==> src/rtl/mini_calculator_top.sv <==
// Board top for a 4-bit calculator: synchronized button edges select add/sub/mul/div on the switch
// operands, and the signed result is scanned onto a 4-digit 7-segment display. Macro DEBOUNCE_EN.
module mini_calculator_top #(
  parameter int unsigned REFRESH_DIV = 100000,
  parameter int unsigned SYNC_STAGES = 2
) (
  input  logic       clk,
  input  logic       rst,
  input  logic [3:0] btn_i,
  input  logic [7:0] sw_i,
  output logic [6:0] seg_o,
  output logic [3:0] an_o,
  output logic       led_o
);

  localparam int unsigned CntW = (REFRESH_DIV > 1) ? $clog2(REFRESH_DIV) : 1;
  localparam logic [6:0] SegBlank = 7'b1111111;
  localparam logic [6:0] SegDash  = 7'b0111111;

  function automatic logic [6:0] glyph(input logic [3:0] d);
    logic [6:0] g;
    case (d)
      4'd0:    g = 7'b1000000;
      4'd1:    g = 7'b1111001;
      4'd2:    g = 7'b0100100;
      4'd3:    g = 7'b0110000;
      4'd4:    g = 7'b0011001;
      4'd5:    g = 7'b0010010;
      4'd6:    g = 7'b0000010;
      4'd7:    g = 7'b1111000;
      4'd8:    g = 7'b0000000;
      4'd9:    g = 7'b0010000;
      default: g = SegBlank;
    endcase
    return g;
  endfunction

  // Button synchronizer chain
  logic [3:0] sync_q [SYNC_STAGES];
  logic [3:0] level;
  logic [3:0] prev_q;
  logic [3:0] btn_edge;

  always_ff @(posedge clk) begin
    if (!rst) begin
      for (int i = 0; i < int'(SYNC_STAGES); i++) sync_q[i] <= 4'd0;
    end else begin
      sync_q[0] <= btn_i;
      for (int i = 1; i < int'(SYNC_STAGES); i++) sync_q[i] <= sync_q[i-1];
    end
  end

`ifdef DEBOUNCE_EN
  localparam int unsigned DEBOUNCE_CYCLES = 1000000;
  localparam int unsigned DbW = $clog2(DEBOUNCE_CYCLES);

  logic [3:0]     deb_q;
  logic [DbW-1:0] db_cnt_q [4];

  // A level change is accepted only after DEBOUNCE_CYCLES consecutive differing samples.
  always_ff @(posedge clk) begin
    if (!rst) begin
      deb_q <= 4'd0;
      for (int i = 0; i < 4; i++) db_cnt_q[i] <= '0;
    end else begin
      for (int i = 0; i < 4; i++) begin
        if (sync_q[SYNC_STAGES-1][i] != deb_q[i]) begin
          if (db_cnt_q[i] == DbW'(DEBOUNCE_CYCLES - 1)) begin
            deb_q[i]    <= sync_q[SYNC_STAGES-1][i];
            db_cnt_q[i] <= '0;
          end else begin
            db_cnt_q[i] <= db_cnt_q[i] + 1'b1;
          end
        end else begin
          db_cnt_q[i] <= '0;
        end
      end
    end
  end

  assign level = deb_q;
`else
  assign level = sync_q[SYNC_STAGES-1];
`endif

  assign btn_edge = level & ~prev_q;

  // Arithmetic
  logic [3:0] op_a, op_b;
  logic [8:0] mag_q, mag_d;
  logic       neg_q, neg_d;
  logic       led_q, led_d;

  assign op_a = sw_i[7:4];
  assign op_b = sw_i[3:0];

  always_comb begin
    mag_d = mag_q;
    neg_d = neg_q;
    led_d = led_q;
    if (btn_edge[0]) begin
      mag_d = {5'd0, op_a} + {5'd0, op_b};
      neg_d = 1'b0;
      led_d = 1'b0;
    end else if (btn_edge[1]) begin
      if (op_a < op_b) begin
        mag_d = {5'd0, op_b - op_a};
        neg_d = 1'b1;
      end else begin
        mag_d = {5'd0, op_a - op_b};
        neg_d = 1'b0;
      end
      led_d = 1'b0;
    end else if (btn_edge[2]) begin
      mag_d = {5'd0, op_a} * {5'd0, op_b};
      neg_d = 1'b0;
      led_d = 1'b0;
    end else if (btn_edge[3]) begin
      neg_d = 1'b0;
      if (op_b == 4'd0) begin
        mag_d = 9'd0;
        led_d = 1'b1;
      end else begin
        mag_d = {5'd0, op_a / op_b};
        led_d = 1'b0;
      end
    end
  end

  always_ff @(posedge clk) begin
    if (!rst) begin
      prev_q <= 4'd0;
      mag_q  <= 9'd0;
      neg_q  <= 1'b0;
      led_q  <= 1'b0;
    end else begin
      prev_q <= level;
      mag_q  <= mag_d;
      neg_q  <= neg_d;
      led_q  <= led_d;
    end
  end

  assign led_o = led_q;

  // Double-dabble binary to BCD
  logic [11:0] bcd;

  always_comb begin
    bcd = 12'd0;
    for (int i = 8; i >= 0; i--) begin
      if (bcd[3:0] >= 4'd5)  bcd[3:0]  = bcd[3:0] + 4'd3;
      if (bcd[7:4] >= 4'd5)  bcd[7:4]  = bcd[7:4] + 4'd3;
      if (bcd[11:8] >= 4'd5) bcd[11:8] = bcd[11:8] + 4'd3;
      bcd = {bcd[10:0], mag_q[i]};
    end
  end

  // Display scan
  logic [CntW-1:0] cnt_q, cnt_d;
  logic [1:0]      idx_q, idx_d;
  logic [6:0]      seg_q, seg_d;
  logic [3:0]      an_q, an_d;

  always_comb begin
    cnt_d = cnt_q + 1'b1;
    idx_d = idx_q;
    if (cnt_q == CntW'(REFRESH_DIV - 1)) begin
      cnt_d = '0;
      idx_d = idx_q + 2'd1;
    end
    an_d = ~(4'b0001 << idx_d);
    case (idx_d)
      2'd0:    seg_d = glyph(bcd[3:0]);
      2'd1:    seg_d = (bcd[11:4] == 8'd0) ? SegBlank : glyph(bcd[7:4]);
      2'd2:    seg_d = (bcd[11:8] == 4'd0) ? SegBlank : glyph(bcd[11:8]);
      default: seg_d = neg_q ? SegDash : SegBlank;
    endcase
  end

  always_ff @(posedge clk) begin
    if (!rst) begin
      cnt_q <= '0;
      idx_q <= 2'd0;
      an_q  <= 4'b1110;
      seg_q <= 7'b1000000;
    end else begin
      cnt_q <= cnt_d;
      idx_q <= idx_d;
      an_q  <= an_d;
      seg_q <= seg_d;
    end
  end

  assign seg_o = seg_q;
  assign an_o  = an_q;

endmodule

==> config.mk <==
export PLATFORM = asap7
export DESIGN_NAME = mini_calculator_top
export DESIGN_NICKNAME = d
export VERILOG_FILES = /design/src/rtl/mini_calculator_top.sv
export SDC_FILE = /design/constraint.sdc
export NUM_CORES = 1
export LEC_CHECK = 0
export ABC_CLOCK_PERIOD_IN_PS = 275
export BUFFER_PORTS_ARGS = -buffer_cell BUFx2_ASAP7_75t_R
export CELL_PAD_IN_SITES_DETAIL_PLACEMENT = 1
export CELL_PAD_IN_SITES_GLOBAL_PLACEMENT = 2
export CORE_UTILIZATION = 35
export CORNER = BC
export CTS_CLUSTER_DIAMETER = 8
export DETAILED_ROUTE_END_ITERATION = 12
export PLACE_DENSITY = 0.79
export RECOVER_POWER = 25
export SLEW_MARGIN = 5
export SYNTH_ARGS = -nofsm -noshare
export SYNTH_HDL_FRONTEND = slang
export SYNTH_SLANG_ARGS = --single-unit
==> constraint.sdc <==
# times in ps, capacitances in fF
create_clock -name clk -period 275 [get_ports clk]
set_input_delay 0 -clock clk [delete_from_list [all_inputs] [get_ports clk]]
set_output_delay 0 -clock clk [all_outputs]
set_load 1 [all_outputs]
==> results_dict.tcl, run 1 <==
set metrics [dict create \
    status "finished clean" \
    crit_type "register to register" \
    preCtsSetupSlack_ps -17.73 \
    synth-seq-cells 52 \
    syn2layout_area_growth_pct 17.53 \
    clk_pin_slew_ps 23 \
    ys_warn_count 1 \
    arrival_ps 309 \
    n_antenna_cell 0 \
    rr_worst_depth 9 \
    drt_iter0_markers 99 \
    dp_hpwl_um 1089 \
    r2r_start "cnt_q[1]" \
    wl_um 1363 \
    grt_max_degree 35 \
    place_congestion 0.5410 \
    synth.yosys.seq_area_share_pct 23.96 \
    whs_path_depth 5 \
    placementRows 49 \
    synth_area_leaders "DFFHQNx1 24%, NAND2x1 6.9%, AND2x2 6.2%, AND3x1 6.2%, AO21x1 5.8%" \
    vias_per_cell 6.726 \
    cp_cell_sequence "OR5x2, OR3x2, OR2x2, OR3x2, OR3x2, OR3x2, OR3x2, XNOR2x1, AND2x4" \
    skew_ps 4.440 \
    remaining_drc_errors 0 \
    synth_top_area_cell "DFFHQNx1" \
    drtPass1Iterations 4 \
    cp_slowest_cell "DFFHQNx1" \
    ys_async_sr_fraction_pct 0 \
    dp.cells 708 \
    reg2reg_to "cnt_q[16]" \
    path_common_cell "OR3x2" \
    ir_drop_mv 2.950 \
    die_h_um 15.45 \
    tritoncts "done" \
    start_util_pct 35.72 \
    fin_crit_ps 269.8 \
    setup-violations-final 0 \
    max_slew.worst_pin.slew_ps 96.40 \
    cp-end-kind "register" \
    cts.sinks 52 \
    fill_cells 1181 \
    syn_inst 552 \
    synth_common_cells "58 x INVx1, 52 x DFFHQNx1, 50 x NAND2x1, 45 x AND2x2, 45 x AND3x1" \
    path_max_fanout 4 \
    post-route-util_pct 41.98 \
    max_freq_ghz 3.707 \
    dieArea_um2 238.6 \
    cpLargestDelayFamily "simple AND/OR/NAND/NOR gates" \
    syn_area_um2 63.29 \
    synth_cell_types 40 \
    insertion_delay_ps 46 \
    cts_inserted_buffers 5 \
    final_hold_viol_count 0 \
    synth.top_cell.area_share_pct 23.96 \
    synth.most_common_cell "INVx1" \
    cts-root-buf "BUFx4" \
    fin_nets 661 \
    core_area_um2 177.2 \
    relSlewSlack_pct 69.87 \
    drive_gt1_share_pct 42.95 \
    worstPathRequired_ps 314 \
    avgSynthCellArea_um2 0.1147 \
    grt_use_total_pct 7.015 \
    h-tree-depth 2 \
    path_buf_inv 0 \
    routedWlPerCell_um 1.852 \
    first_global_vias 5053 \
    power.leakage_nw 55.31 \
    setup_ws_ps 5.217 \
    synth_ff_type "DFFHQNx1" \
    io_pins 26 \
    hold_path_startpoint "sw_i[0]" \
    vias 4950 \
    cpPeakStageDelay_ps 48 \
    clock_path_buffers 2 \
    crit_path_start_kind "register" \
    timing.final.crit_share_pct 98.10 \
    ant_nets 0 \
    cp.depth 9 \
    holdPathEnd "mag_q[1]" \
    die_w_um 15.45 \
    grt_pass1_wl_um 2302 \
    power_density_nw_per_um2 10950 \
    r2r_setup_slack_ps 5 \
    timing.final.max_slew_violations 0 \
    port_buffers 25 \
    holdWs_ps 7.566 \
    hp-class "input pin to register" \
    grt_overflow_total 0 \
    layoutNonFillerInstCount 736 \
    cap_violations 0 \
    syn_nets 576 \
]
-- final cells by class --
class                           count  area [um^2]  share of cell area (%)
Clock buffer                        7       0.9769                   1.313
Clock inverter                      1       0.1021                  0.1372
Inverter                           58        2.581                   3.469
Multi-Input combinational cell    409        43.32                   58.23
Sequential cell                    52        15.18                   20.40
Tap cell                           98        2.858                   3.842
Timing Repair Buffer              111        9.375                   12.60
-- logic make-up after synthesis --
logic type | after synthesis | synth area share, %
xor+xnor | 24 | 6.105
flops | 52 | 23.96
buf+inv | 91 | 7.809
compound gates | 132 | 23.29
fa+ha+maj | 18 | 4.884
simple gates | 235 | 33.96
-- sequential cells by signal, indices dropped and copies added (netlist names) --
register  count
neg_q         1
prev_q        4
cnt_q        17
led_o         1
mag_q         8
seg_o         7
sync_q        8
an_o          4
idx_q         2
-- worst min-delay path, stage by stage --
cell and delay, ps:
BUFx2 12, AND2x2 16, FAx1 18, AOI22x1 7, AND3x1 12
-- timing repair --
action | CTS | global route
endpoints found under the hold margin | 13 | 0
pin swaps | 0 | 1
hold buffers | 17 | 0
gates resized for setup | 1 | 4
setup endpoints to repair | 2 | 6
setup buffers | 1 | 2
-- worst max-delay path by stage --
stage,from,to,slack [ps]
after floorplan,cnt_q[0],cnt_q[16],-17
after global placement,sw_i[6],mag_q[7],-12
after detailed placement,sw_i[6],mag_q[7],-18
after CTS,mag_q[6],seg_o[0],1
after global routing,cnt_q[1],cnt_q[16],-0.04
final,cnt_q[1],cnt_q[16],5
-- power by group --
group	total [mW]	switching [mW]	internal [mW]	leakage (nW)
clock network	0.194	0.0978	0.0961	0.919
logic	0.307	0.144	0.163	46.0
registers	0.314	0.0103	0.303	8.40
total	0.814	0.252	0.562	55.3
-- per-stage QoR --
step / TNS [ps] / instance area (um^2) / power [mW]
after floorplan: -39.72 / 63.61 / 0.5693
after global placement: -25.42 / 71.75 / 0.6223
after detailed placement: -39.64 / 71.75 / 0.6256
after CTS: 0 / 74.17 / 0.8167
after global routing: -0.03955 / 74.39 / 0.8375
final: 0 / 74.39 / 0.8144
-- layer usage --
| layer | track usage [%] | share of wire, % | up-vias | wire [um] |
|---|---|---|---|---|
| M1 | - | - | 2060 | - |
| M2 | 14.94 | 39 | 2729 | 536 |
| M6 | 0 | 0 | 0 | 0 |
| M5 | 1.050 | 1.0 | 0 | 14 |
| M3 | 16.33 | 55 | 148 | 755 |
| M7 | 0 | 0 | - | 0 |
| M4 | 1.060 | 4.1 | 13 | 56 |
-- placed cells by master, fill, tap and decap left out, types with 6 or more instances in the layout --
cell type and instances:
OR3x1 26, OR4x1 7, AO21x1 41, AND4x1 13
BUFx3 63, AO22x1 6, OA21x2 27, FAx1 10
OR2x2 10, NOR2x1 19, INVx1 55, BUFx2 43
NAND2x1 50, OAI21x1 9, DFFHQNx1 51, MAJx2 8
OA211x2 18, AND3x1 45, AO221x1 7, XNOR2x2 18
AND2x2 43, AOI21x1 6
Note: power is estimated with default switching activity, not from simulation.
==> inputs of run 2 (changes only) <==
BUFFER_PORTS_ARGS = not set   (was -buffer_cell BUFx2_ASAP7_75t_R)
DONT_BUFFER_PORTS = 1   (was not set)
PLACE_DENSITY = 0.77   (was 0.79)
==> run 2 against run 1 <==
Cell area shrank 2.5%. Utilization shrank 1.1 points. Sequential power is essentially flat. Routed wire length grew 2.1%. Clock-buffer cell count shrank 2. Register-to-register slack gained 2 ps. Maximum frequency grew 0.65%. Clock skew shrank 0.93 ps. Global-route usage grew 0.17 points. Critical endpoint unchanged. Largest cell class unchanged. Highest routed layer unchanged.
==> results_dict.tcl, run 2 (synthesized netlist as in run 1, its figures left out) <==
set metrics [dict create \
    vias 4927 \
    setup-violations-final 0 \
    max_slew.worst_pin.slew_ps 94.76 \
    ant_nets 0 \
    arrival_ps 307 \
    dp_hpwl_um 1072 \
    status "finished clean" \
    cts-root-buf "BUFx4" \
    clock_path_buffers 2 \
    clk_pin_slew_ps 26 \
    start_util_pct 35.72 \
    skew_ps 3.513 \
    timing.final.max_slew_violations 0 \
    placementRows 49 \
    power_density_nw_per_um2 10630 \
    timing.final.crit_share_pct 97.47 \
    grt_use_total_pct 7.181 \
    grt_pass1_wl_um 2315 \
    crit_type "register to register" \
    reg.largest.list "cnt_q x17, mag_q x8, sync_q x8" \
    cp-end-kind "register" \
    wl_um 1392 \
    vias_per_cell 6.881 \
    worstPathRequired_ps 314 \
    hp-class "input pin to register" \
    fin_crit_ps 268.0 \
    drtPass1Iterations 3 \
    setup_tns_ps 0 \
    grt_overflow_total 0 \
    cts_inserted_buffers 5 \
    drt_iter0_markers 141 \
    final_hold_viol_count 0 \
    core_area_um2 177.2 \
    mostFrequentLayoutCells "56 x INVx1, 50 x DFFHQNx1, 49 x NAND2x1, 45 x AND3x1, 45 x BUFx3" \
    io_pins 26 \
    routedWlPerCell_um 1.944 \
    regMostFlops "cnt_q" \
    power_mw 0.7709 \
    port_buffers 0 \
    relSlewSlack_pct 70.39 \
    fill_cells 1182 \
    holdWs_ps 3.445 \
    cts.sinks 52 \
    fin_nets 641 \
    rsz0062_at_grt "true" \
    preCtsSetupSlack_ps -5.496 \
    dieArea_um2 238.6 \
    remaining_drc_errors 0 \
    die_h_um 15.45 \
    path_max_fanout 4 \
    insertion_delay_ps 46 \
    drive_gt1_share_pct 41.10 \
    post-route-util_pct 40.93 \
    grt_max_degree 35 \
    place_congestion 0.5554 \
    crit_path_start_kind "register" \
    die_w_um 15.45 \
    max_freq_ghz 3.731 \
    ir_drop_mv 2.822 \
    power.leakage_nw 53.63 \
    n_antenna_cell 0 \
    final_common_cell "INVx1" \
    h-tree-depth 2 \
    syn2layout_area_growth_pct 14.58 \
    setup_ws_ps 6.971 \
    first_global_vias 4918 \
    tritoncts "done" \
    largest_register_ff_count 17 \
    cap_violations 0 \
]
-- run 2: cell count changes in the layout (fill, tap and decap cells not counted), sizes merged --
cell  delta
BUF     -22
INV      +2
-- run 2: routing by layer --
metal / part of all wire [%] / track usage (%) / wire length, um
M3: 54 / 16.28 / 754
M7: 0 / 0 / 0
M5: 1.0 / 1.067 / 14
M4: 3.8 / 1.174 / 53
M6: 0 / 0 / 0
M2: 41 / 15.75 / 571
-- run 2: power breakdown --
| group | internal, mW | switching [mW] |
|---|---|---|
| registers | 0.303 | 0.00990 |
| clock network | 0.0563 | 0.114 |
| logic | 0.153 | 0.134 |
-- run 2: final cells by class --
class                   count  area (um^2)  share of cell area [%]
flip-flops and latches     52        15.19                   20.95
well taps                  98        2.858                   3.940
inverters                  58        2.566                   3.538
multi-input cells         409        43.36                   59.79
clock inverters             3       0.3791                  0.5227
clock buffers               5       0.5103                  0.7037
repair buffers             91        7.655                   10.55
-- run 2: final timing paths --
check	start	to	slack, ps	cells after the start
worst max-delay path	cnt_q[4]	cnt_q[16]	7	9
worst min register to register	sync_q[0][1]	sync_q[0][5]	34	1
worst max register to register	cnt_q[4]	cnt_q[16]	7	9
worst min-delay path	sw_i[0]	mag_q[0]	3	6
-- run 2: what timing repair did --
action                                 in CTS  in global routing
cloned                                      0                  0
pin swaps                                   0                  6
resized for setup                           2                  3
setup buffers                               0                  1
setup endpoints to repair                   5                  4
endpoints found under the hold margin      51                  0
hold buffers                               41                  0
-- run 2: per-stage QoR --
step	area, um^2	instances
3_5_place_dp	68.44	666
3_3_place_gp	68.44	666
5_1_grt	72.52	716
6_report	72.52	716
4_1_cts	72.35	715
2_1_floorplan	63.61	552
-- run 2: critical path: stages, from the launching register on --
cell and delay, ps:
DFFHQNx1 41, OR5x2 45, OR3x2 26, OR2x2 18, OR3x2 25, OR3x2 24, OR3x2 28, OR3x2 28
XNOR2x1 10, AND2x4 15
==> inputs of run 3 (changes only) <==
ABC_CLOCK_PERIOD_IN_PS = 340   (was 275)
PLACE_DENSITY = 0.74   (was 0.77)
clock period = 340 ps   (was 275 ps; I/O delays follow)
==> run 3 against run 2 <==
Critical path type unchanged. Total power shrank 17%. Routed wire length shrank 2.0%. Maximum frequency shrank 11%. Combinational power shrank 24%. Sequential cell count is the same. Global-route usage shrank 0.24 points. Hold slack lost 3.3 ps. Sequential power shrank 19%. Via count shrank 3.8%.
==> results_dict.tcl, run 3 (synthesized netlist as in run 1, its figures left out) <==
set metrics [dict create \
    timing.final.max_slew_violations 0 \
    cp-end-kind "register" \
    die_h_um 15.45 \
    whs_path_depth 4 \
    grt_pass1_wl_um 2249 \
    cts_inserted_buffers 5 \
    h-tree-depth 2 \
    cp-startpoint "cnt_q[0]" \
    placementRows 49 \
    drt_iter0_markers 126 \
    vias_per_cell 7.015 \
    clock_path_buffers 2 \
    vias 4742 \
    wl_um 1364 \
    r2r_setup_slack_ps 40 \
    remaining_drc_errors 0 \
    m2_length_um 579 \
    grt_use_total_pct 6.942 \
    final_common_cell "INVx1" \
    clk_pin_slew_ps 24 \
    fill_cells 1121 \
    switching_share_pct 31.19 \
    routedWlPerCell_um 2.018 \
    cts_setup_buffers 0 \
    largest_register_ff_count 17 \
    setup-violations-final 0 \
    power.leakage_nw 48.25 \
    max_slew.worst_pin.slew_ps 92.39 \
    status "finished clean" \
    insertion_delay_ps 45 \
    max_freq_ghz 3.334 \
    cts_hold_buf 39 \
    reg2reg_to "cnt_q[16]" \
    pwr-share-comb_pct 34.3 \
    io_pins 26 \
    mostFrequentLayoutCells "58 x INVx1, 52 x DFFHQNx1, 50 x NAND2x1, 45 x AND2x2, 45 x AND3x1" \
    clockPowerShare_pct 25.9 \
    crit_type "register to register" \
    core_area_um2 177.2 \
    hp-class "input pin to register" \
    relSlewSlack_pct 71.13 \
    cts.sinks 52 \
    setup_tns_ps 0 \
    drtPass1Iterations 4 \
    drive_gt1_share_pct 36.16 \
    n_antenna_cell 0 \
    hold_path_startpoint "sw_i[2]" \
    first_global_vias 4701 \
    p_sw_mw 0.1994 \
    crit_path_start_kind "register" \
    regMostFlops "cnt_q" \
    layoutNonFillerInstCount 676 \
    place_congestion 0.5618 \
    start_util_pct 35.72 \
    dp_hpwl_um 1035 \
    path_max_fanout 6 \
    dieArea_um2 238.6 \
    port_buffers 0 \
    grt_max_degree 35 \
    dp.cells 629 \
    internal_power_mw 0.4398 \
    tritoncts "done" \
    cts_resized 0 \
    skew_ps 3.143 \
    reg.largest.list "cnt_q x17, mag_q x8, sync_q x8" \
    ir_drop_mv 3.616 \
    r2r_start "cnt_q[0]" \
    holdPathEnd "mag_q[2]" \
    p_seq_share_pct 39.8 \
    m3_length_um 713 \
    die_w_um 15.45 \
    cts-root-buf "BUFx4" \
    ant_nets 0 \
    grt_overflow_total 0 \
    fin_nets 601 \
    cap_violations 0 \
    worstPathRequired_ps 378 \
    fin_crit_ps 299.9 \
    wl_m4_um 56 \
    rsz0062_at_grt "false" \
    arrival_ps 338 \
    multiInputGateArea_um2 43.19 \
    timing.final.crit_share_pct 88.21 \
    rr_worst_depth 9 \
    ff_latch_area_um2 15.16 \
    final_hold_viol_count 0 \
    syn2layout_area_growth_pct 9.145 \
    power_density_nw_per_um2 9254 \
]
==> run 3: cell types whose count changed in the layout (fill, tap and decap cells not counted), moves of 2 or more <==
| cell | delta |
|---|---|
| BUFx2 | -2 |
| BUFx3 | -34 |
| AND2x4 | -2 |
| DFFHQNx1 | +2 |
| AND2x2 | +2 |
| DFFHQNx2 | -2 |
| INVx1 | +2 |
| INVx2 | -2 |
| BUFx6f | -4 |
==> run 3: worst max-delay path by stage <==
| stage | to | cells after the start | slack [ps] |
|---|---|---|---|
| floorplan | mag_q[7] | 16 | 41 |
| global placement | cnt_q[16] | 9 | 41 |
| detailed placement | cnt_q[16] | 9 | 38 |
| CTS | cnt_q[16] | 9 | 39 |
| global route | cnt_q[16] | 9 | 33 |
| finish | cnt_q[16] | 9 | 40 |
==> run 3: stage by stage <==
step	power, mW	area [um^2]	hold slack [ps]	util, %	worst slack [ps]
final	0.6393	69.08	0.1619	38.99	40.09
after global routing	0.6586	69.08	0.6765	38.99	32.79
after global placement	0.4672	64.85	2.227	36.60	41.49
after detailed placement	0.4691	64.85	2.326	36.60	37.61
after floorplan	0.4590	63.29	2.153	-	40.68
after CTS	0.6422	69.08	0.01254	38.99	39.43
==> run 3: layer usage <==
metal / vias up / part of all wire [%] / track usage, %
M1: 1940 / - / -
M2: 2661 / 42 / 15.70
M3: 130 / 52 / 15.23
M4: 11 / 4.1 / 1.190
M5: 0 / 1.0 / 1.118
M6: 0 / 0 / 0
M7: - / 0 / 0
==> run 3: worst max-delay path: stages, from the launching register on <==
cell	delay, ps
DFFHQNx1	51
OR5x2	46
OR3x2	30
OR2x2	21
OR3x2	29
OR3x2	30
OR3x2	30
OR3x2	28
XNOR2x1	11
AND2x4	15
==> run 3: final cells by class <==
class / count / area share (%)
clock inverters: 2 / 0.6332
repair buffers: 51 / 5.720
inverters: 58 / 3.672
flip-flops and latches: 52 / 21.95
clock buffers: 6 / 1.372
well taps: 98 / 4.137
multi-input cells: 409 / 62.52
==> run 3: power groups by stage <==
stage | combinational (mW) | clock (mW) | sequential [mW]
2_1_floorplan | 0.199 | 0 | 0.260
3_3_place_gp | 0.203 | 0 | 0.264
3_5_place_dp | 0.205 | 0 | 0.264
4_1_cts | 0.220 | 0.168 | 0.255
5_1_grt | 0.229 | 0.174 | 0.255
6_report | 0.219 | 0.166 | 0.254
